This design was run with modified .lib files in place of the original ASAP7 PDK's. Gate delays, capacitances and power were changed (see the excerpt below), so these are not the results of the original ASAP7. The PDK's .lef, .gds and wire RC files are unchanged.

<file path="src/rtl/y_out_clamp_fifo_if.sv">
// rtl/y_out_clamp_fifo_if.sv - handshake bundle between the clamp FIFO and its neighbours
// Purpose: groups the sample input, pixel output and status signals of y_out_clamp_fifo.
// Ports (slave = FIFO side):
//   i_valid, i_y[9:0]       upstream signed filter sample
//   i_ready                 downstream accepts o_data
//   i_clr_ovf               synchronous clear of the sticky overflow flag
//   o_in_ready, o_valid     not-full / not-empty
//   o_data[7:0], o_eol      clamped head pixel and end-of-line marker
//   o_count[CW-1:0], o_ovf  occupancy and sticky overflow
interface y_out_clamp_fifo_if #(
  parameter int CW = 4
);
  logic          i_valid;
  logic [9:0]    i_y;
  logic          i_ready;
  logic          i_clr_ovf;
  logic          o_in_ready;
  logic          o_valid;
  logic [7:0]    o_data;
  logic          o_eol;
  logic [CW-1:0] o_count;
  logic          o_ovf;

  modport slave (
    input  i_valid, i_y, i_ready, i_clr_ovf,
    output o_in_ready, o_valid, o_data, o_eol, o_count, o_ovf
  );

  modport master (
    output i_valid, i_y, i_ready, i_clr_ovf,
    input  o_in_ready, o_valid, o_data, o_eol, o_count, o_ovf
  );
endinterface

</file>
<file path="src/rtl/y_out_clamp_fifo.sv">
// rtl/y_out_clamp_fifo.sv - first-word-fall-through FIFO clamping signed samples to 8-bit pixels
// Purpose: clamps 10-bit signed samples to 0..255 on write, buffers DEPTH entries,
//   tags the last pixel of each LINE_WIDTH line and flags dropped samples.
// Ports:
//   clk  rising-edge clock
//   rst  asynchronous active-high reset
//   bus  y_out_clamp_fifo_if.slave (see interface file for signal list)
module y_out_clamp_fifo #(
  parameter int DEPTH      = 8,
  parameter int LINE_WIDTH = 16,
  parameter int CW         = $clog2(DEPTH) + 1
) (
  input  logic                  clk,
  input  logic                  rst,
  y_out_clamp_fifo_if.slave     bus
);
  localparam int AW   = $clog2(DEPTH);
  localparam int COLW = $clog2(LINE_WIDTH);
  localparam logic [CW-1:0]   FULL_COUNT = CW'(DEPTH);
  localparam logic [COLW-1:0] COL_LAST   = COLW'(LINE_WIDTH - 1);

  logic [7:0]      mem [DEPTH];
  logic [AW-1:0]   wr_ptr;
  logic [AW-1:0]   rd_ptr;
  logic [CW-1:0]   count;
  logic [COLW-1:0] col;
  logic            ovf;

  logic            full;
  logic            empty;
  logic            push;
  logic            pop;
  logic            ovf_set;
  logic [7:0]      clamped;

  // Status comes only from registered count, so no ready/valid input reaches these outputs.
  assign full    = (count == FULL_COUNT);
  assign empty   = (count == '0);
  assign push    = bus.i_valid && !full;
  assign pop     = !empty && bus.i_ready;
  // A pop in the same cycle does not free a slot for the incoming sample.
  assign ovf_set = bus.i_valid && full;

  // Sign bit set -> negative -> 0; bit 8 set on a positive value -> above 255.
  always_comb begin
    clamped = bus.i_y[7:0];
    if (bus.i_y[9])
      clamped = 8'h00;
    else if (bus.i_y[8])
      clamped = 8'hFF;
  end

  // Storage is not reset; only pointers and count define which entries are live.
  always_ff @(posedge clk) begin
    if (push)
      mem[wr_ptr] <= clamped;
  end

  always_ff @(posedge clk or posedge rst) begin
    if (rst) begin
      wr_ptr <= '0;
      rd_ptr <= '0;
      count  <= '0;
      col    <= '0;
      ovf    <= 1'b0;
    end else begin
      // DEPTH is a power of two, so natural pointer overflow is the modulo wrap.
      if (push)
        wr_ptr <= wr_ptr + AW'(1);
      if (pop) begin
        rd_ptr <= rd_ptr + AW'(1);
        col    <= (col == COL_LAST) ? '0 : col + COLW'(1);
      end
      case ({push, pop})
        2'b10:   count <= count + CW'(1);
        2'b01:   count <= count - CW'(1);
        default: count <= count;
      endcase
      // A fresh overflow takes priority over a clear in the same cycle.
      if (ovf_set)
        ovf <= 1'b1;
      else if (bus.i_clr_ovf)
        ovf <= 1'b0;
    end
  end

  assign bus.o_in_ready = !full;
  assign bus.o_valid    = !empty;
  assign bus.o_data     = mem[rd_ptr];
  assign bus.o_eol      = !empty && (col == COL_LAST);
  assign bus.o_count    = count;
  assign bus.o_ovf      = ovf;
endmodule

</file>
<file path="src/flat_wrapper.sv">
// flat-port wrapper written by rule: the top's interface ports become plain ports
module y_out_clamp_fifo_flat 
#(
  parameter int DEPTH      = 8,
  parameter int LINE_WIDTH = 16,
  parameter int CW         = $clog2(DEPTH) + 1
)
  (clk, rst, bus_i_valid, bus_i_y, bus_i_ready, bus_i_clr_ovf, bus_o_in_ready, bus_o_valid, bus_o_data, bus_o_eol, bus_o_count, bus_o_ovf);
  y_out_clamp_fifo_if #(.CW(CW)) bus_i ();
  input  logic clk;
  input  logic rst;
  input wire logic [$bits(bus_i.i_valid)-1:0] bus_i_valid;
  input wire logic [$bits(bus_i.i_y)-1:0] bus_i_y;
  input wire logic [$bits(bus_i.i_ready)-1:0] bus_i_ready;
  input wire logic [$bits(bus_i.i_clr_ovf)-1:0] bus_i_clr_ovf;
  output wire logic [$bits(bus_i.o_in_ready)-1:0] bus_o_in_ready;
  output wire logic [$bits(bus_i.o_valid)-1:0] bus_o_valid;
  output wire logic [$bits(bus_i.o_data)-1:0] bus_o_data;
  output wire logic [$bits(bus_i.o_eol)-1:0] bus_o_eol;
  output wire logic [$bits(bus_i.o_count)-1:0] bus_o_count;
  output wire logic [$bits(bus_i.o_ovf)-1:0] bus_o_ovf;
  assign bus_i.i_valid = bus_i_valid;
  assign bus_i.i_y = bus_i_y;
  assign bus_i.i_ready = bus_i_ready;
  assign bus_i.i_clr_ovf = bus_i_clr_ovf;
  assign bus_o_in_ready = bus_i.o_in_ready;
  assign bus_o_valid = bus_i.o_valid;
  assign bus_o_data = bus_i.o_data;
  assign bus_o_eol = bus_i.o_eol;
  assign bus_o_count = bus_i.o_count;
  assign bus_o_ovf = bus_i.o_ovf;
  y_out_clamp_fifo #(.DEPTH(DEPTH), .LINE_WIDTH(LINE_WIDTH), .CW(CW)) u_core (.clk(clk), .rst(rst), .bus(bus_i));
endmodule
</file>
<file path="config.mk">
export PLATFORM = asap7
export DESIGN_NAME = y_out_clamp_fifo_flat
export DESIGN_NICKNAME = d
export VERILOG_FILES = /design/src/rtl/y_out_clamp_fifo_if.sv /design/src/rtl/y_out_clamp_fifo.sv /design/src/flat_wrapper.sv
export SDC_FILE = /design/constraint.sdc
export NUM_CORES = 1
export LEC_CHECK = 0
export BC_NLDM_LIB_FILES = /design/modified/asap7sc7p5t_AO_RVT_FF_nldm_211120.lib /design/modified/asap7sc7p5t_INVBUF_RVT_FF_nldm_220122.lib /design/modified/asap7sc7p5t_OA_RVT_FF_nldm_211120.lib /design/modified/asap7sc7p5t_SIMPLE_RVT_FF_nldm_211120.lib /design/modified/asap7sc7p5t_SEQ_RVT_FF_nldm_220123.lib
export BUFFER_PORTS_ARGS = -buffer_cell BUFx2_ASAP7_75t_R
export CORE_UTILIZATION = 45
export CORNER = BC
export DETAILED_ROUTE_END_ITERATION = 7
export HOLD_SLACK_MARGIN = 2.0
export PLACE_DENSITY = 0.64
export SYNTH_ARGS = -nofsm -noshare
export SYNTH_HDL_FRONTEND = slang
export SYNTH_SLANG_ARGS = --single-unit
</file>
<file path="constraint.sdc">
# times in ps, capacitances in fF
create_clock -name clk -period 750 [get_ports clk]
set_clock_uncertainty 15 [all_clocks]
set_input_delay 112.5 -clock clk [delete_from_list [all_inputs] [get_ports clk]]
set_output_delay 112.5 -clock clk [all_outputs]
set_load 2 [all_outputs]
</file>
<file path="asap7_excerpts/config.mk">
# Some lines of asap7/config.mk
# A value set with ?= is a default, which the design's own settings replace.
export DONT_USE_CELLS          = *x1p*_ASAP7* *xp*_ASAP7*
export DONT_USE_CELLS          += SDF* ICG*
export IO_PLACER_H             ?= M4
export IO_PLACER_V             ?= M5
export PLACE_DENSITY ?= 0.60
export MIN_ROUTING_LAYER       ?= M2
export MIN_CLK_ROUTING_LAYER   ?= M4
export MAX_ROUTING_LAYER       ?= M7
</file>
<file path="asap7_excerpts/tech.lef">
# Some lines of asap7/lef/asap7_tech_1x_201209.lef
LAYER M1
  TYPE ROUTING ;
  DIRECTION VERTICAL ;
  PITCH 0.036 ;
  WIDTH 0.018 ;
END M1
LAYER M2
  TYPE ROUTING ;
  DIRECTION HORIZONTAL ;
  WIDTH 0.018 ;
  PITCH 0.045 0.036 ;
END M2
LAYER M3
  TYPE ROUTING ;
  DIRECTION VERTICAL ;
  PITCH 0.036 ;
  WIDTH 0.018 ;
END M3
LAYER M4
  TYPE ROUTING ;
  DIRECTION HORIZONTAL ;
  PITCH 0.048 ;
  WIDTH 0.024 ;
END M4
LAYER M5
  TYPE ROUTING ;
  DIRECTION VERTICAL ;
  PITCH 0.048 ;
  WIDTH 0.024 ;
END M5
LAYER M6
  TYPE ROUTING ;
  DIRECTION HORIZONTAL ;
  PITCH 0.064 ;
  WIDTH 0.032 ;
END M6
LAYER M7
  TYPE ROUTING ;
  DIRECTION VERTICAL ;
  PITCH 0.064 ;
  WIDTH 0.032 ;
  TYPE ROUTING ;
  DIRECTION VERTICAL ;
END M7
# Some lines of asap7/lef/asap7sc7p5t_28_R_1x_220121a.lef
SITE asap7sc7p5t
  CLASS CORE ;
  SIZE 0.054 BY 0.270 ;
END asap7sc7p5t
</file>
<file path="asap7_excerpts/setRC.tcl">
# Some lines of asap7/setRC.tcl
# kohm/um and fF/um, for estimates until the routed wires are extracted.
set_layer_rc -layer M2 -resistance 4.62311E-02 -capacitance 1.84542E-01
set_layer_rc -layer M3 -resistance 3.63251E-02 -capacitance 1.53955E-01
set_layer_rc -layer M4 -resistance 2.03083E-02 -capacitance 1.89434E-01
set_layer_rc -layer M5 -resistance 1.93005E-02 -capacitance 1.71593E-01
set_layer_rc -layer M6 -resistance 1.18619E-02 -capacitance 1.76146E-01
set_layer_rc -layer M7 -resistance 1.25311E-02 -capacitance 1.47030E-01
set_wire_rc -signal -resistance 3.23151E-02 -capacitance 1.73323E-01
set_wire_rc -clock -resistance 5.13971E-02 -capacitance 1.44549E-01
</file>
<file path="asap7_excerpts/modified/cells.lib">
/* modified .lib: these are not the original PDK's values */
/* An excerpt, not the whole library; the values are the modified ones that the flow read. It holds,
   for a selection of cell families, the type with the most instances after synthesis (run 1). Some
   cells of the worst setup path after layout (run 1) are included. Delay tables are given for some
   arcs of that path, cut to the rows and columns near its slews and loads. Of an arc's conditions,
   only those that set its delay on the path are kept. The other tables are samples, cut to their
   first index points. Units and nominal conditions, the same in each file, are given once.
   Everything else is left out. */
/* /design/modified/asap7sc7p5t_AO_RVT_FF_nldm_211120.lib (modified) */
library (asap7sc7p5t_AO_RVT_FF_nldm_211120) {
  delay_model : table_lookup;
  capacitive_load_unit (1,ff);
  leakage_power_unit : "1pW";
  time_unit : "1ps";
  voltage_unit : "1V";
  nom_voltage : 0.77;
  lu_table_template (delay_template_7x7_x1) {
    variable_1 : input_net_transition;
    variable_2 : total_output_net_capacitance;
  }
  cell (AO21x1_ASAP7_75t_R) {
    area : 0.08748;
    leakage_power () {
      value : 137.785;
    }
    pin (Y) {
      direction : output;
      function : "(A1 * A2) + (B)";
      timing () {
        related_pin : "B";
        timing_sense : positive_unate;
        timing_type : combinational;
        when : "(!A1 * A2)";
        cell_fall (delay_template_7x7_x1) {
          index_1 ("10, 20");
          index_2 ("0.72, 1.44, 2.88");
          values ( \
            "20.1259, 22.8567, 27.5832", \
            "22.7366, 25.4946, 30.2496" \
          );
        }
      }
    }
    pin (A1) {
      direction : input;
      capacitance : 0.663409;
      rise_capacitance : 0.663409;
      fall_capacitance : 0.654409;
    }
    pin (A2) {
      direction : input;
      capacitance : 0.678565;
      rise_capacitance : 0.678565;
      fall_capacitance : 0.678381;
    }
    pin (B) {
      direction : input;
      capacitance : 0.678875;
      rise_capacitance : 0.670695;
      fall_capacitance : 0.678875;
    }
  }
}
/* /design/modified/asap7sc7p5t_INVBUF_RVT_FF_nldm_220122.lib (modified) */
library (asap7sc7p5t_INVBUF_RVT_FF_nldm_211120) {
  lu_table_template (delay_template_7x7_x1) {
    variable_1 : input_net_transition;
    variable_2 : total_output_net_capacitance;
  }
  cell (BUFx2_ASAP7_75t_R) {
    area : 0.0729;
    leakage_power () {
      value : 130.468;
    }
    pin (Y) {
      direction : output;
      function : "A";
      timing () {
        related_pin : "A";
        timing_sense : positive_unate;
        timing_type : combinational;
        cell_fall (delay_template_7x7_x1) {
          index_1 ("10, 20");
          index_2 ("1.44, 2.88");
          values ( \
            "23.9025, 27.4197", \
            "28.8722, 32.4032" \
          );
        }
      }
    }
    pin (A) {
      direction : input;
      capacitance : 0.617435;
      rise_capacitance : 0.617435;
      fall_capacitance : 0.617075;
    }
  }
  cell (INVx1_ASAP7_75t_R) {
    area : 0.04374;
    leakage_power () {
      value : 30.0069;
    }
    pin (Y) {
      direction : output;
      function : "!A";
      timing () {
        related_pin : "A";
        timing_sense : negative_unate;
        timing_type : combinational;
        cell_fall (delay_template_7x7_x1) {
          index_1 ("160, 320");
          index_2 ("1.44, 2.88, 5.76, 11.52");
          values ( \
            "29.6711, 44.1546, 66.0149, 99.9913", \
            "35.6468, 55.079, 84.9358, 130.396" \
          );
        }
      }
    }
    pin (A) {
      direction : input;
      capacitance : 0.663205;
      rise_capacitance : 0.663168;
      fall_capacitance : 0.663205;
    }
  }
}
/* /design/modified/asap7sc7p5t_OA_RVT_FF_nldm_211120.lib (modified) */
library (asap7sc7p5t_OA_RVT_FF_nldm_211120) {
  lu_table_template (delay_template_7x7_x1) {
    variable_1 : input_net_transition;
    variable_2 : total_output_net_capacitance;
  }
  power_lut_template (power_template_7x7_x1) {
    variable_1 : input_transition_time;
    variable_2 : total_output_net_capacitance;
  }
  cell (OA211x2_ASAP7_75t_R) {
    area : 0.11664;
    pin (Y) {
      direction : output;
      function : "(A1 * B * C) + (A2 * B * C)";
      timing () {
        related_pin : "C";
        timing_sense : positive_unate;
        timing_type : combinational;
        when : "(A1 * A2 * B)";
        cell_fall (delay_template_7x7_x1) {
          index_1 ("80, 160");
          index_2 ("1.44, 2.88, 5.76");
          values ( \
            "75.6354, 80.2407, 87.3375", \
            "101.545, 106.611, 114.354" \
          );
        }
      }
    }
    pin (A1) {
      direction : input;
      capacitance : 0.568224;
      rise_capacitance : 0.563471;
      fall_capacitance : 0.568224;
    }
    pin (A2) {
      direction : input;
      capacitance : 0.59894;
      rise_capacitance : 0.59857;
      fall_capacitance : 0.59894;
    }
    pin (B) {
      direction : input;
      capacitance : 0.458868;
      rise_capacitance : 0.458868;
      fall_capacitance : 0.451806;
    }
    pin (C) {
      direction : input;
      capacitance : 0.469624;
      rise_capacitance : 0.469624;
      fall_capacitance : 0.461099;
    }
  }
  cell (OA21x2_ASAP7_75t_R) {
    area : 0.10206;
    leakage_power () {
      value : 117.209;
    }
    pin (Y) {
      direction : output;
      function : "(A1 * B) + (A2 * B)";
      timing () {
        related_pin : "A2";
        timing_sense : positive_unate;
        timing_type : combinational;
        cell_fall (delay_template_7x7_x1) {
          index_1 ("5, 10, 20");
          index_2 ("1.44, 2.88");
          values ( \
            "24.9984, 28.6762", \
            "27.0661, 30.6684", \
            "31.5059, 35.1257" \
          );
        }
      }
      internal_power () {
        related_pin : "B";
        when : "(!A1 * A2)";
        rise_power (power_template_7x7_x1) {
          index_1 ("5, 10, 20");
          index_2 ("1.44, 2.88");
          values ( \
            "0.168036, 0.175812", \
            "0.16347, 0.17073", \
            "0.159789, 0.164985" \
          );
        }
      }
    }
    pin (A1) {
      direction : input;
      capacitance : 0.649275;
      rise_capacitance : 0.640626;
      fall_capacitance : 0.649275;
    }
    pin (A2) {
      direction : input;
      capacitance : 0.680915;
      rise_capacitance : 0.680915;
      fall_capacitance : 0.680842;
    }
    pin (B) {
      direction : input;
      capacitance : 0.668137;
      rise_capacitance : 0.668137;
      fall_capacitance : 0.660715;
    }
  }
}
/* /design/modified/asap7sc7p5t_SIMPLE_RVT_FF_nldm_211120.lib (modified) */
library (asap7sc7p5t_SIMPLE_RVT_FF_nldm_250407) {
  lu_table_template (delay_template_7x7) {
    variable_1 : input_net_transition;
    variable_2 : total_output_net_capacitance;
  }
  power_lut_template (power_template_7x7) {
    variable_1 : input_transition_time;
    variable_2 : total_output_net_capacitance;
  }
  cell (AND2x2_ASAP7_75t_R) {
    area : 0.08748;
    cell_leakage_power : 99.6146;
    leakage_power () {
      value : 99.6146;
    }
    pin (Y) {
      direction : output;
      function : "(A * B)";
      timing () {
        related_pin : "A";
        timing_sense : positive_unate;
        timing_type : combinational;
        cell_rise (delay_template_7x7) {
          index_1 ("5, 10, 20");
          index_2 ("1.44, 2.88");
          values ( \
            "14.8064, 17.3417", \
            "15.7947, 18.3276", \
            "17.5584, 20.1048" \
          );
        }
      }
    }
    pin (A) {
      direction : input;
      capacitance : 0.582493;
      rise_capacitance : 0.582493;
      fall_capacitance : 0.570863;
    }
    pin (B) {
      direction : input;
      capacitance : 0.594321;
      rise_capacitance : 0.593423;
      fall_capacitance : 0.594321;
    }
  }
  cell (FAx1_ASAP7_75t_R) {
    area : 0.20412;
    cell_leakage_power : 258.865;
    leakage_power () {
      value : 258.865;
    }
    pin (CON) {
      direction : output;
      function : "(!A * !B) + (!A * !CI) + (!B * !CI)";
      timing () {
        related_pin : "A";
        timing_sense : negative_unate;
        timing_type : combinational;
        cell_rise (delay_template_7x7) {
          index_1 ("5, 10, 20");
          index_2 ("0.72, 1.44");
          values ( \
            "21.0692, 26.739", \
            "23.1006, 28.7895", \
            "26.8167, 32.5053" \
          );
        }
      }
    }
    pin (SN) {
      direction : output;
      function : "(A * B * !CI) + (A * !B * CI) + (!A * B * CI) + (!A * !B * !CI)";
    }
    pin (A) {
      direction : input;
      capacitance : 2.71756;
      rise_capacitance : 2.71756;
      fall_capacitance : 2.71506;
    }
    pin (B) {
      direction : input;
      capacitance : 2.98183;
      rise_capacitance : 2.97748;
      fall_capacitance : 2.98183;
    }
    pin (CI) {
      direction : input;
      capacitance : 2.19622;
      rise_capacitance : 2.19322;
      fall_capacitance : 2.19622;
    }
  }
  cell (NAND2x1_ASAP7_75t_R) {
    area : 0.08748;
    cell_leakage_power : 72.2926;
    leakage_power () {
      value : 72.2926;
    }
    pin (Y) {
      direction : output;
      function : "(!A) + (!B)";
      timing () {
        related_pin : "A";
        timing_sense : negative_unate;
        timing_type : combinational;
        cell_rise (delay_template_7x7) {
          index_1 ("5, 10");
          index_2 ("0.72, 1.44, 2.88");
          values ( \
            "8.91818, 11.2208, 15.6967", \
            "10.8031, 13.1194, 17.6258" \
          );
        }
      }
      internal_power () {
        related_pin : "B";
        rise_power (power_template_7x7) {
          index_1 ("5, 10, 20");
          index_2 ("0.72, 1.44, 2.88");
          values ( \
            "0.150215, 0.164234, 0.177061", \
            "0.137005, 0.149168, 0.163315", \
            "0.132335, 0.139611, 0.149373" \
          );
        }
      }
    }
    pin (A) {
      direction : input;
      capacitance : 1.26241;
      rise_capacitance : 1.26241;
      fall_capacitance : 1.22301;
    }
    pin (B) {
      direction : input;
      capacitance : 1.26424;
      rise_capacitance : 1.26236;
      fall_capacitance : 1.26424;
    }
  }
  cell (NOR2x1_ASAP7_75t_R) {
    area : 0.08748;
    cell_leakage_power : 41.7443;
    leakage_power () {
      value : 41.7443;
    }
    pin (Y) {
      direction : output;
      function : "(!A * !B)";
      timing () {
        related_pin : "A";
        timing_sense : negative_unate;
        timing_type : combinational;
        cell_rise (delay_template_7x7) {
          index_1 ("5, 10, 20");
          index_2 ("0.72, 1.44");
          values ( \
            "8.23732, 10.5307", \
            "9.71692, 12.0835", \
            "11.6231, 14.4448" \
          );
        }
      }
    }
    pin (A) {
      direction : input;
      capacitance : 1.22017;
      rise_capacitance : 1.17908;
      fall_capacitance : 1.22017;
    }
    pin (B) {
      direction : input;
      capacitance : 1.23669;
      rise_capacitance : 1.23669;
      fall_capacitance : 1.2345;
    }
  }
  cell (OR3x1_ASAP7_75t_R) {
    area : 0.08748;
    cell_leakage_power : 93.9206;
    leakage_power () {
      value : 93.9206;
    }
    pin (Y) {
      direction : output;
      function : "(A) + (B) + (C)";
      timing () {
        related_pin : "A";
        timing_sense : positive_unate;
        timing_type : combinational;
        cell_rise (delay_template_7x7) {
          index_1 ("5, 10, 20");
          index_2 ("0.72, 1.44, 2.88");
          values ( \
            "12.6816, 15.3239, 20.2766", \
            "14.4681, 17.1138, 22.0759", \
            "16.9083, 19.592, 24.6221" \
          );
        }
      }
    }
    pin (A) {
      direction : input;
      capacitance : 0.790971;
      rise_capacitance : 0.790971;
      fall_capacitance : 0.789485;
    }
    pin (B) {
      direction : input;
      capacitance : 0.741956;
      rise_capacitance : 0.727767;
      fall_capacitance : 0.741956;
    }
    pin (C) {
      direction : input;
      capacitance : 0.781984;
      rise_capacitance : 0.766127;
      fall_capacitance : 0.781984;
    }
  }
  cell (TIEHIx1_ASAP7_75t_R) {
    area : 0.04374;
    cell_leakage_power : 1.6951;
    leakage_power () {
      value : 1.6951;
    }
    pin (H) {
      direction : output;
      function : "1";
    }
  }
  cell (XNOR2x2_ASAP7_75t_R) {
    area : 0.16038;
    cell_leakage_power : 146.647;
    leakage_power () {
      value : 146.647;
    }
    pin (Y) {
      direction : output;
      function : "(A * B) + (!A * !B)";
      timing () {
        related_pin : "A";
        timing_sense : non_unate;
        timing_type : combinational;
        cell_rise (delay_template_7x7) {
          index_1 ("5, 10");
          index_2 ("1.44, 2.88, 5.76");
          values ( \
            "29.8588, 33.1239, 38.9858", \
            "31.5226, 34.7954, 40.6515" \
          );
        }
      }
    }
    pin (A) {
      direction : input;
      capacitance : 1.09306;
      rise_capacitance : 1.08659;
      fall_capacitance : 1.09306;
    }
    pin (B) {
      direction : input;
      capacitance : 1.02448;
      rise_capacitance : 1.02448;
      fall_capacitance : 0.927399;
    }
  }
}
/* /design/modified/asap7sc7p5t_SEQ_RVT_FF_nldm_220123.lib (modified) */
library (asap7sc7p5t_SEQ_RVT_FF_nldm_220123) {
  lu_table_template (delay_template_7x7) {
    variable_1 : input_net_transition;
    variable_2 : total_output_net_capacitance;
  }
  power_lut_template (passive_power_template_7x1) {
    variable_1 : input_transition_time;
  }
  cell (DFFASRHQNx1_ASAP7_75t_R) {
    area : 0.37908;
    pin (QN) {
      direction : output;
      function : "IQN";
      timing () {
        related_pin : "CLK";
        timing_sense : non_unate;
        timing_type : rising_edge;
        cell_rise (delay_template_7x7) {
          index_1 ("10, 20, 40");
          index_2 ("5.76, 11.52, 23.04");
          values ( \
            "67.286, 86.591, 122.531", \
            "70.4575, 89.7553, 125.695", \
            "75.0528, 94.3427, 130.305" \
          );
        }
      }
    }
    pin (CLK) {
      direction : input;
      capacitance : 0.447805;
      rise_capacitance : 0.447805;
      fall_capacitance : 0.447633;
    }
    pin (D) {
      direction : input;
      capacitance : 0.554852;
      rise_capacitance : 0.554852;
      fall_capacitance : 0.552255;
    }
    pin (RESETN) {
      direction : input;
      capacitance : 0.714589;
      rise_capacitance : 0.714589;
      fall_capacitance : 0.71227;
    }
    pin (SETN) {
      direction : input;
      capacitance : 1.03637;
      rise_capacitance : 1.03428;
      fall_capacitance : 1.03637;
    }
    ff (IQN,IQNN) {
      clear : "!SETN";
      clocked_on : "CLK";
      next_state : "!D";
      preset : "!RESETN";
    }
  }
  cell (DFFHQNx1_ASAP7_75t_R) {
    area : 0.2916;
    leakage_power () {
      value : 180.838;
    }
    pin (QN) {
      direction : output;
      function : "IQN";
    }
    pin (CLK) {
      direction : input;
      capacitance : 0.464589;
      rise_capacitance : 0.46053;
      fall_capacitance : 0.464589;
      internal_power () {
        when : "(!D * !QN)";
        fall_power (passive_power_template_7x1) {
          index_1 ("5, 10, 20");
          values ( \
            "0.562052, 0.557515, 0.553478" \
          );
        }
      }
    }
    pin (D) {
      direction : input;
      capacitance : 0.553001;
      rise_capacitance : 0.553001;
      fall_capacitance : 0.551138;
    }
    ff (IQN,IQNN) {
      clocked_on : "CLK";
      next_state : "!D";
    }
  }
}
</file>
(results with the modified .lib)
* Cells and area after synthesis (run 1), for the excerpt's cell types *
instances and area
  cell              number  total area (sq um)
  NAND2x1           82      7.173
  OA21x2            74      7.552
  DFFHQNx1          64      18.662
  INVx1             42      1.837
  OA211x2           24      2.799
  AO21x1            18      1.575
  DFFASRHQNx1       15      5.686
  OR3x1             12      1.050
  BUFx2             11      0.802
  NOR2x1            10      0.875
  XNOR2x2           7       1.123
  AND2x2            3       0.262
  FAx1              1       0.204
  TIEHIx1           1       0.044
  other types (14)  61      8.150
  all cells         425     57.795

* Slew, load and delay along the final worst setup path (run 1) *
Extracted parasitics: loads include the wires, and delays are computed at the effective capacitance, not at the whole load.

start of the path
  path type = register to output
  clock arrival at the launching flip-flop = 77.7 ps

arc by arc
  cell         pins     transitions  wire delay to the input (ps)  input transition (ps)  load (fF)  arc delay (ps)  arrival at the output (ps)
  DFFASRHQNx1  CLK->QN  rise->rise   0.0                           26.4                   22.70      124.2           201.9
  INVx1        A->Y     rise->fall   4.7                           173.6                  5.74       67.2            273.8
  OA211x2      C->Y     fall->fall   0.7                           91.7                   0.83       77.4            351.9
  AO21x1       B->Y     fall->fall   0.1                           17.5                   0.74       22.2            374.1
  OA21x2       A2->Y    fall->fall   0.1                           12.7                   0.89       26.9            401.0
  BUFx2        A->Y     fall->fall   0.1                           11.5                   2.20       26.4            427.5

at the end point
  data arrival time = 427.8 ps
  data required time = 622.5 ps
  slack = 194.7 ps

(results with the modified .lib)
==> parameters.txt, run 1 <==
Parameter                              Value

Outcome
  Status    completed

Synth
  Sequential area share after synthesis    0.4213
  Xor/xnor cell area share of the yosys netlist    0.03052
  Count of warnings emitted by yosys    1
  Post-synthesis register bit count    79
  Fraction of the mapped netlist area in compound gates    0.2311
  Syn Std Cell Area    57.80 um2
  Simple logic cell fraction of the synthesized area    0.2091
  Gate count after technology mapping    425
  Combinational family with the most area after synthesis    compound AO/OA/AOI/OAI gates
  Synthesized area per cell    0.1360 um2
  Post-synthesis adder-cell area fraction    0.003532
  Synth cell types    28

Floorplanning
  Width of the chip    ~13 um
  Core ar.    about 120 um2
  Vertical extent of the die    roughly 13 um
  Initial standard-cell utilization of the core    0.4626
  Number of ports placed on the die boundary    31
  Number of rows created at floorplan    41
  Area enclosed by the die boundary    approximately 180 um2

STA
  Setup TNS    0 ps
  Final worst path period need    555.3 ps
  Setup repair after global routing missed its margin    no
  Slew HR    0.4574
  Setup violation total in the final timing report    0
  Max Clk Rate    between 1500 and 2000 MHz
  Final slew viol count    0
  Share of the cycle needed by the critical path after routing    0.7404
  Final count of hold timing violations    0
  Slew of the pin with the lowest slew margin    173.6 ps

Routing
  Number of search-and-repair iterations in the first detailed-routing pass    4
  M2 routed wirelength after detailed routing    roughly 440 um
  Number of routed nets with antenna violations    0
  DRC violations left    0
  Routed length on M4    52 um
  Via density per instance    6.701
  Highest metal used    M5
  Total wire length after detailed routing    between 1000 and 1500 um
  Wire per inst    between 1.5 and 2 um
  M3 routed WL    ~560 um
  Count of routing violations after the opening detailed-route iteration    97
  Via count    3612

Place
  Dpl cells    523
  Final weighted congestion in routability-driven placement    approximately 0.53
  Count of buffers from port buffering    30
  Detailed placement HPWL    ~770 um

Layout
  Final net count    468
  Utilization of the core after routing    0.4866
  Antenna diode count    0
  Multi-input logic area    27.41 um2
  Final non-filler cell total    about 540
  Commonest non-fill, non-tap cells in the layout    82 x NAND2x1_ASAP7_75t_R, 74 x OA21x2_ASAP7_75t_R, 64 x DFFHQNx1_ASAP7_75t_R
  Synth-to-Final Area Change    5.197%
  Share of cells above drive strength 1    0.3807
  Filler cells    662
  Area taken by flip-flops and latches    24.35 um2
  Most common cell after layout, fill and taps aside    NAND2x1_ASAP7_75t_R

Global routing
  Global-route wire length before repair    between 1500 and 2000 um
  Total grt overflow    0
  Maximum number of pins on one net before global-route repair    35
  Number of global-route vias before repair    3356
  Overall routing resource usage    0.07720

Clock network
  Total clock buffers created by CTS    9
  Clock root buffer    BUFx4_ASAP7_75t_R
  Quantity of gates resized following cts    0
  Number of H-tree levels    3
  Worst-Skew Late Latency    between 70 and 80 ps
  Clock transition at path regs    27 ps
  Clock tree from TritonCTS    built
  Clk sink count    79
  Hold buffer count at cts    0
  Post-CTS setup buffers    0
  Deepest clock path buffer count    2

Setup path
  CP Launch Type    flop
  Category of the most critical setup path    reg2out
  R2r endpoint    u_core.mem[3][3]$_DFFE_PP_
  Register-to-register path setup slack    397 ps
  Critical path capture point type    output port
  Worst-path fanout max    24
  Worst-case reg-to-reg path depth    5
  Critical path data arrival time    428 ps
  Worst Path Required    between 600 and 700 ps
  Reg-to-Reg Start    u_core.bus.o_count[1]$_DFFE_PP0P_

Power
  Peak supply drop    0.003880 V
  Lkg Pwr    slightly below 40 nW
  Power Density    around 13000 mW/mm2

Hold path
  Hold Path Origin    bus_i_clr_ovf
  Min-Delay Path Class    in2reg
  Hold Path Cell Cnt    2
  End point of the most critical hold path    u_core.bus.o_ovf$_DFFE_PP0P_

Job
  Number of violations of the max-capacitance limit    0
==> power breakdown <==
group / leakage [nW] / switching, mW / internal (mW)
clock network: 2.07 / 0.0517 / 0.0403
registers: 13.2 / 0.0908 / 0.230
logic: 24.5 / 0.195 / 0.195
total: 39.8 / 0.338 / 0.465
==> critical path, cell delays in order (launching register included) <==
cell	delay [ps]
DFFASRHQNx1_ASAP7_75t_R	124
INVx1_ASAP7_75t_R	67
OA211x2_ASAP7_75t_R	77
AO21x1_ASAP7_75t_R	22
OA21x2_ASAP7_75t_R	27
BUFx2_ASAP7_75t_R	26
==> metal layers <==
layer	global-route usage	vias up
M3	0.1632	125
M1	-	1434
M7	0	-
M5	0.02551	0
M2	0.1688	2023
M6	0	0
M4	0.01880	30
==> cell type report <==
class                      instances  area share
tap                               82     0.03933
multi-input combinational        273      0.4508
timing repair buffer              32     0.03885
clock buffer                      15     0.02806
sequential                        79      0.4005
inverter                          42     0.03022
clock inverter                     1    0.001439
tie                               15     0.01079
==> state kept, by name, indices dropped and copies added (netlist names) <==
register	flops
u_core.bus.o_ovf	1
u_core.col	4
u_core.mem	64
u_core.wr_ptr	3
u_core.rd_ptr	3
u_core.bus.o_count	4
==> cell usage after synthesis (all sizes together) <==
library cell  instances  share of area
OAI21                11          0.022
OR4                   8          0.014
OR2                  11          0.017
INV                  42          0.032
NAND2                82           0.12
TIEHI                 1        0.00076
DFFHQN               64           0.32
AND3                  2         0.0030
AND4                  3         0.0058
FA                    1         0.0035
AO21                 18          0.027
OA21                 74           0.13
NAND3                 1         0.0050
BUF                  30          0.072
OR5                   1         0.0020
DFFASRHQN            15          0.098
XNOR2                 7          0.019
OR3                  12          0.018
NOR2                 10          0.015
AND2                  3         0.0045
XOR2                  4          0.011
OA211                24          0.048
OAI22                 1         0.0025
==> worst max-delay path by stage <==
stage	cells past startpoint	from	slack, ps	to
after floorplan	6	u_core.rd_ptr[1]$_DFFE_PP0P_	379	bus_o_data[5]
after detailed placement	5	u_core.rd_ptr[0]$_DFFE_PP0P_	283	bus_o_data[1]
after global routing	5	u_core.rd_ptr[0]$_DFFE_PP0P_	175	bus_o_data[6]
after global placement	5	u_core.rd_ptr[0]$_DFFE_PP0P_	286	bus_o_data[6]
after CTS	5	u_core.rd_ptr[0]$_DFFE_PP0P_	195	bus_o_data[1]
final	5	u_core.rd_ptr[0]$_DFFE_PP0P_	195	bus_o_data[6]
==> per-stage QoR <==
stage	instance area, um2	hold slack [ps]	setup slack [ps]	total power [mW]
3_3_place_gp	59.01	33.38	286.2	0.7133
4_1_cts	60.80	24.25	194.5	0.8062
3_5_place_dp	59.01	34.18	283.4	0.7151
2_1_floorplan	58.41	31.59	379.2	0.6747
5_1_grt	60.80	20.92	175.5	0.8349
6_report	60.80	27.49	194.7	0.8028
==> cell families after synthesis <==
group / count (synthesis)
and+or+nand+nor: 133
DFF: 79
xor gates and xnor gates: 11
other: 1
adders and majority gates: 1
buffers and inverters: 72
AOI/OAI and AO/OA: 128
(Power assumes the default switching activity.)
==> run 2, diff against run 1 <==
- PLACE_DENSITY: 0.64 -> 0.67
- clock period: 750 -> 460 ps (I/O delays scaled with it)
(results with the modified .lib)
==> run 2 against run 1 <==
  * Routed wire length down 7.6%
  * Count of clock-buffer cells in the layout down 1
  * Worst setup slack worse by 170 ps
  * Critical endpoint is now bus_o_data[7]
  * Critical path depth unchanged
  * First-iteration DRC count down 33%
  * Cell area up 1.1%
  * Non-clock buffer count up 5
  * Sequential share of layout area down 0.42 points
  * Via count up 1.1%
  * Sequential power up 60%
  * Critical path type unchanged
  * Global-route usage down 0.52 points
  * Register-to-register slack worse by 290 ps
==> parameters.txt, run 2 (same netlist as run 1, synthesis figures left out) <==
Parameter                              Value

Global routing
  Global-route wire length before repair    1635 um (-4.2%)
  Total grt overflow    0 (unchanged)
  Maximum number of pins on one net before global-route repair    44 (+26%)
  Number of global-route vias before repair    3382 (+0.77%)
  Overall routing resource usage    0.07198 (-0.005219)

Layout
  Filler cells    654 (-1.2%)
  Flip-flop count of the largest register, all copies and words added    64 (unchanged)
  Multi-input logic area    27.41 um2 (unchanged)
  Register ranked first by flip-flop count    u_core.mem
  Share of cells above drive strength 1    0.3905 (+0.009712)
  Final net count    473 (+1.1%)
  Synth-to-Final Area Change    6.307%
  Final cell area excluding filler cells    61.44 um2 (+1.1%)
  Most common cell after layout, fill and taps aside    NAND2x1_ASAP7_75t_R
  Commonest non-fill, non-tap cells in the layout    82 x NAND2x1_ASAP7_75t_R, 74 x OA21x2_ASAP7_75t_R, 64 x DFFHQNx1_ASAP7_75t_R
  Area taken by flip-flops and latches    24.35 um2 (unchanged)
  Antenna diode count    0 (unchanged)

STA
  Setup violation total in the final timing report    0 (unchanged)
  Share of the cycle needed by the critical path after routing    0.9472
  Max Clk Rate    2295 MHz
  Final count of hold timing violations    0 (unchanged)
  Worst-case hold slack    5.453 ps (-22.04 ps)
  Final worst path period need    between 400 and 500 ps
  Slew HR    0.5180 (+0.06056)
  Slew of the pin with the lowest slew margin    154.3 ps (-19.38 ps)
  Setup TNS    0 ps (unchanged)
  Worst-case setup margin in the final layout    24.30 ps (-170.4 ps)
  Final slew viol count    0 (unchanged)
  Setup repair after global routing missed its margin    no

Clock network
  Clk sink count    79 (unchanged)
  Deepest clock path buffer count    2 (unchanged)
  Clock root buffer    BUFx4_ASAP7_75t_R
  Clock transition at path regs    27 ps (about the same)
  Clock tree from TritonCTS    built
  Number of H-tree levels    3 (unchanged)
  Total clock buffers created by CTS    9 (unchanged)
  Worst-Skew Late Latency    78 ps (about the same)

Setup path
  Worst Path Required    376 ps (-247 ps)
  CP Launch Type    flop
  Critical path capture point type    output port
  Category of the most critical setup path    reg2out
  Critical path data arrival time    352 ps (-76 ps)
  Worst-path fanout max    25 (+4.2%)

Power
  Combinational share of power    0.494 (+0.008)
  Switching part of the total power    0.4170 (-0.003757)
  Clock network power share    0.115 (about the same)
  Peak supply drop    0.009307 V (+140%)
  Power Internal    764.8 uW (+64%)
  Lkg Pwr    40.63 nW (+2.1%)
  Fraction of power consumed by sequential logic    0.391 (-0.008)
  Switching component of the power    547.0 uW (+62%)
  Power Density    21350 mW/mm2 (+62%)

Routing
  DRC violations left    0 (unchanged)
  Total wire length after detailed routing    993 um (-7.6%)
  Via density per instance    6.727 (+0.39%)
  Number of search-and-repair iterations in the first detailed-routing pass    4 (unchanged)
  Number of routed nets with antenna violations    0 (unchanged)
  Wire per inst    1.829 um (-8.3%)
  Count of routing violations after the opening detailed-route iteration    65 (-33%)
  Via count    3653 (+1.1%)

Floorplanning
  Number of ports placed on the die boundary    31 (unchanged)
  Core ar.    124.9 um2 (unchanged)
  Area enclosed by the die boundary    177.7 um2 (unchanged)
  Initial standard-cell utilization of the core    0.4626 (unchanged)
  Number of rows created at floorplan    41 (unchanged)
  Width of the chip    13.33 um (unchanged)
  Vertical extent of the die    13.33 um (unchanged)

Job
  Number of violations of the max-capacitance limit    0 (unchanged)

Place
  Final weighted congestion in routability-driven placement    0.5238 (-0.91%)
  Pre-CTS setup slack    35.93 ps (-247.5 ps)
  Count of buffers from port buffering    30 (unchanged)
  DP Area    59.12 um2 (+0.20%)
  Detailed placement HPWL    677.5 um (-12%)

Hold path
  Min-Delay Path Class    in2async

Outcome
  Status    completed
==> run 2: through the flow <==
step	std cells	power (mW)	utilization
4_1_cts	540	1.312	0.4892
3_5_place_dp	523	1.161	0.4732
6_report	543	1.312	0.4918
5_1_grt	543	1.368	0.4918
3_3_place_gp	523	1.157	0.4732
2_1_floorplan	439	1.100	-
==> run 2: area by class of cell <==
cell class | instances | area share
clock inverter | 1 | 0.001424
multi-input combinational | 273 | 0.4461
tap | 82 | 0.03892
inverter | 42 | 0.03085
clock buffer | 14 | 0.02800
timing repair buffer | 37 | 0.04770
tie | 15 | 0.01068
sequential | 79 | 0.3963
==> run 2: power by group through the flow <==
stage	clock, mW	combinational, mW	sequential [mW]
5_1_grt	0.162	0.684	0.523
3_5_place_dp	0	0.640	0.521
2_1_floorplan	0	0.607	0.492
4_1_cts	0.154	0.643	0.515
3_3_place_gp	0	0.635	0.521
6_report	0.151	0.648	0.513
==> run 2: routing by layer <==
layer	up-vias	GRT usage	routed length [um]
M1	1443	-	-
M2	2040	0.1646	414
M3	150	0.1406	483
M4	20	0.02148	72
M5	0	0.02690	23
M6	0	0	0
M7	-	0	0
==> run 2: timing repair <==
item,CTS,global route
gates resized for setup,3,2
hold buffers,2,1
setup endpoints to repair,8,8
pin swaps,0,0
setup buffers,0,2
endpoints found under the hold margin,1,1
==> run 2: path summary, 6_finish.rpt <==
path / cells past startpoint / end / slack (ps) / startpoint
max in group asynchronous: 2 / u_core.rd_ptr[2]$_DFFE_PP0P_ / 398 / rst
max: 5 / bus_o_data[7] / 24 / u_core.rd_ptr[1]$_DFFE_PP0P_
max reg2reg: 5 / u_core.mem[7][4]$_DFFE_PP_ / 111 / u_core.bus.o_count[1]$_DFFE_PP0P_
min reg2reg: 1 / u_core.bus.o_ovf$_DFFE_PP0P_ / 34 / u_core.bus.o_ovf$_DFFE_PP0P_
min: 2 / u_core.col[3]$_DFFE_PP0P_ / 5 / rst
min in group clk: 4 / u_core.bus.o_count[3]$_DFFE_PP0P_ / 22 / bus_i_ready
==> run 2: worst max-delay path, stage by stage, from the launching register on <==
cell                     delay [ps]
DFFASRHQNx1_ASAP7_75t_R          81
BUFx6f_ASAP7_75t_R               51
OA211x2_ASAP7_75t_R              58
OR3x1_ASAP7_75t_R                28
OA21x2_ASAP7_75t_R               21
BUFx2_ASAP7_75t_R                26
==> run 3, diff against run 2 <==
- CORE_UTILIZATION: 45 -> 55
- GPL_TIMING_DRIVEN: default -> 0
- PLACE_DENSITY: 0.67 -> 0.78
(results with the modified .lib)
==> run 3 against run 2 <==
  * Flip-flop and latch count did not move
  * Global-route usage rose by 1.6 points
  * Largest power group unchanged
  * Clock power fell by 25%
  * Sequential share of layout area fell by 1.8 points
  * Fmax fell by 2.6%
==> parameters.txt, run 3 (same netlist as run 1, synthesis figures left out) <==
Parameter                              Value

Outcome
  Status    completed

Layout
  Antenna diode count    0 (unchanged)
  Register ranked first by flip-flop count    u_core.mem
  Flip-flop count of the largest register, all copies and words added    64 (unchanged)
  Synth-to-Final Area Change    11.23%
  Final net count    500 (+5.7%)
  Utilization of the core after routing    0.6305 (+0.1387)
  Filler cells    551 (-16%)
  Final non-filler cell total    560 (+3.1%)
  Most common cell after layout, fill and taps aside    NAND2x1_ASAP7_75t_R
  Commonest non-fill, non-tap cells in the layout    82 x NAND2x1_ASAP7_75t_R, 74 x OA21x2_ASAP7_75t_R, 64 x DFFHQNx1_ASAP7_75t_R
  Final cell area excluding filler cells    64.28 um2 (+4.6%)
  Share of cells above drive strength 1    0.4198 (+0.02930)

STA
  Setup repair after global routing missed its margin    no
  Final worst path period need    447.3 ps (+11.62 ps)
  Max Clk Rate    2236 MHz (-2.6%)
  Slew of the pin with the lowest slew margin    123.7 ps (-30.52 ps)
  Share of the cycle needed by the critical path after routing    0.9724 (+0.02525)
  Final count of hold timing violations    0 (unchanged)
  Setup violation total in the final timing report    0 (unchanged)
  Setup TNS    0 ps (unchanged)
  Slew HR    0.6133 (+0.09536)
  Final slew viol count    0 (unchanged)

Global routing
  Total grt overflow    0 (unchanged)
  Number of global-route vias before repair    3460 (+2.3%)
  Global-route wire length before repair    1655 um (+1.2%)
  Overall routing resource usage    0.08847 (+0.01649)
  Maximum number of pins on one net before global-route repair    16 (-64%)

Setup path
  Critical path data arrival time    363 ps (+12 ps)
  Kind of cell with the highest combined delay on the critical path    buffers and inverters
  Top cell by count, worst path    BUFx2_ASAP7_75t_R
  Crit-path cells    BUFx2 > BUFx2 > OA211x2 > OR3x1 > OA21x2 > BUFx2
  Critical path capture point type    output port
  CP bufs+invs    3 (+1)
  Category of the most critical setup path    reg2out
  Worst-path fanout max    10 (-60%)
  CP Launch Type    flop
  Largest stage delay on the critical path    59 ps (-22 ps)
  Cell at the slowest stage of the critical path    OA211x2_ASAP7_75t_R
  Worst Path Required    376 ps (about the same)

Place
  Count of buffers from port buffering    30 (unchanged)
  Detailed placement HPWL    740.8 um (+9.3%)
  DP Area    62.75 um2 (+6.1%)
  Final weighted congestion in routability-driven placement    0.5447 (+4.0%)
  Dpl cells    543 (+3.8%)

Floorplanning
  Width of the chip    12.25 um (-8.1%)
  Area enclosed by the die boundary    150.1 um2 (-16%)
  Vertical extent of the die    12.25 um (-8.1%)
  Number of rows created at floorplan    37 (-9.8%)
  Number of ports placed on the die boundary    31 (unchanged)
  Initial standard-cell utilization of the core    0.5669 (+0.1043)
  Core ar.    102.0 um2 (-18%)

Power
  Fraction of power consumed by sequential logic    0.374 (-0.017)
  Power Internal    762.0 uW (-0.36%)
  Peak supply drop    0.005605 V (-40%)
  Power Density    20540 mW/mm2 (-3.8%)
  Clock network power share    0.087 (-0.028)
  Switching component of the power    558.4 uW (+2.1%)
  Switching part of the total power    0.4229 (+0.005897)
  Combinational share of power    0.539 (+0.045)
  Lkg Pwr    49.35 nW (+21%)

Routing
  Total wire length after detailed routing    1047 um (+5.4%)
  Wire per inst    1.870 um (+2.2%)
  M2 routed wirelength after detailed routing    410 um (-0.97%)
  M3 routed WL    525 um (+8.7%)
  Via density per instance    6.782 (+0.81%)
  Via count    3798 (+4.0%)
  Number of search-and-repair iterations in the first detailed-routing pass    4 (unchanged)
  Count of routing violations after the opening detailed-route iteration    78 (+20%)
  Number of routed nets with antenna violations    0 (unchanged)
  Routed length on M4    77 um (+6.9%)
  DRC violations left    0 (unchanged)

Clock network
  Number of H-tree levels    3 (unchanged)
  Total clock buffers created by CTS    9 (unchanged)
  Clock root buffer    BUFx2_ASAP7_75t_R
  Clock tree from TritonCTS    built
  Worst-Skew Late Latency    76 ps (-2 ps)
  Clock transition at path regs    38 ps (+11 ps)
  Deepest clock path buffer count    2 (unchanged)
  Post-CTS setup buffers    0 (unchanged)
  Clk sink count    79 (unchanged)

Hold path
  Min-Delay Path Class    in2reg

Job
  Number of violations of the max-capacitance limit    0 (unchanged)
## run 3: cell count changes in the layout (fill, tap and decap cells not counted), moves of 2 or more
cell	change
BUFx12f_ASAP7_75t_R	+7
BUFx6f_ASAP7_75t_R	+7
BUFx8_ASAP7_75t_R	+2
BUFx2_ASAP7_75t_R	+18
BUFx3_ASAP7_75t_R	+2
BUFx4_ASAP7_75t_R	-9
## run 3: power by group through the flow
stage | combinational, mW | clock, mW | sequential (mW)
finish | 0.712 | 0.114 | 0.494
global route | 0.745 | 0.124 | 0.503
CTS | 0.712 | 0.116 | 0.494
detailed placement | 0.707 | 0 | 0.502
global placement | 0.701 | 0 | 0.501
floorplan | 0.607 | 0 | 0.492
## run 3: area by class of cell
class,count,area [um2],share of cell area
Buffer,30,4.228,0.06577
Tap cell,74,2.158,0.03357
Timing Repair Buffer,34,2.479,0.03856
Clock inverter,1,0.07290,0.001134
Sequential cell,79,24.35,0.3788
Inverter,42,1.852,0.02880
Multi-Input combinational cell,273,27.41,0.4264
Clock buffer,12,1.079,0.01678
Tie cell,15,0.6561,0.01021
## run 3: through the flow
stage | total power [mW] | hold WS (ps) | worst slack (ps)
finish | 1.320 | 21.43 | 12.69
global route | 1.371 | 13.57 | 0.9000
CTS | 1.323 | 17.59 | 4.193
detailed placement | 1.209 | 34.58 | 81.86
global placement | 1.201 | 33.50 | 82.12
floorplan | 1.100 | 31.59 | 127.9
## run 3: path summary, 6_finish.rpt
kind                                              startpoint                           endpoint  slack, ps  cells past startpoint
setup / recovery                u_core.rd_ptr[1]$_DFFE_PP0P_                      bus_o_data[2]         13                      6
hold / removal                                   bus_i_ready  u_core.bus.o_count[3]$_DFFE_PP0P_         21                      4
setup reg to reg           u_core.bus.o_count[3]$_DFFE_PP0P_  u_core.bus.o_count[2]$_DFFE_PP0P_        107                      9
hold reg to reg                   u_core.mem[6][0]$_DFFE_PP_         u_core.mem[6][0]$_DFFE_PP_         44                      2
max in group asynchronous                                rst       u_core.wr_ptr[2]$_DFFE_PP0P_        375                      3
min in group asynchronous                                rst          u_core.col[0]$_DFFE_PP0P_         25                      3
## run 3: layer usage
layer  vias up  track usage  share of wire
M1        1495            -              -
M2        2058       0.2043           0.39
M3         200       0.1791           0.50
M4          45      0.01711          0.074
M5           0      0.03096          0.032
M6           0            0              0
M7           -            0              0
## run 3: tightest hold or removal path, delay by kind of cell
family        cells  cell delay [ps]
simple gates      3               41
buf+inv           1               21
## run 3: what timing repair did
item	CTS	global route
endpoints found under the hold margin	4	0
endpoints found under the setup margin	2	8
resized for setup	2	2
hold buffers	4	0
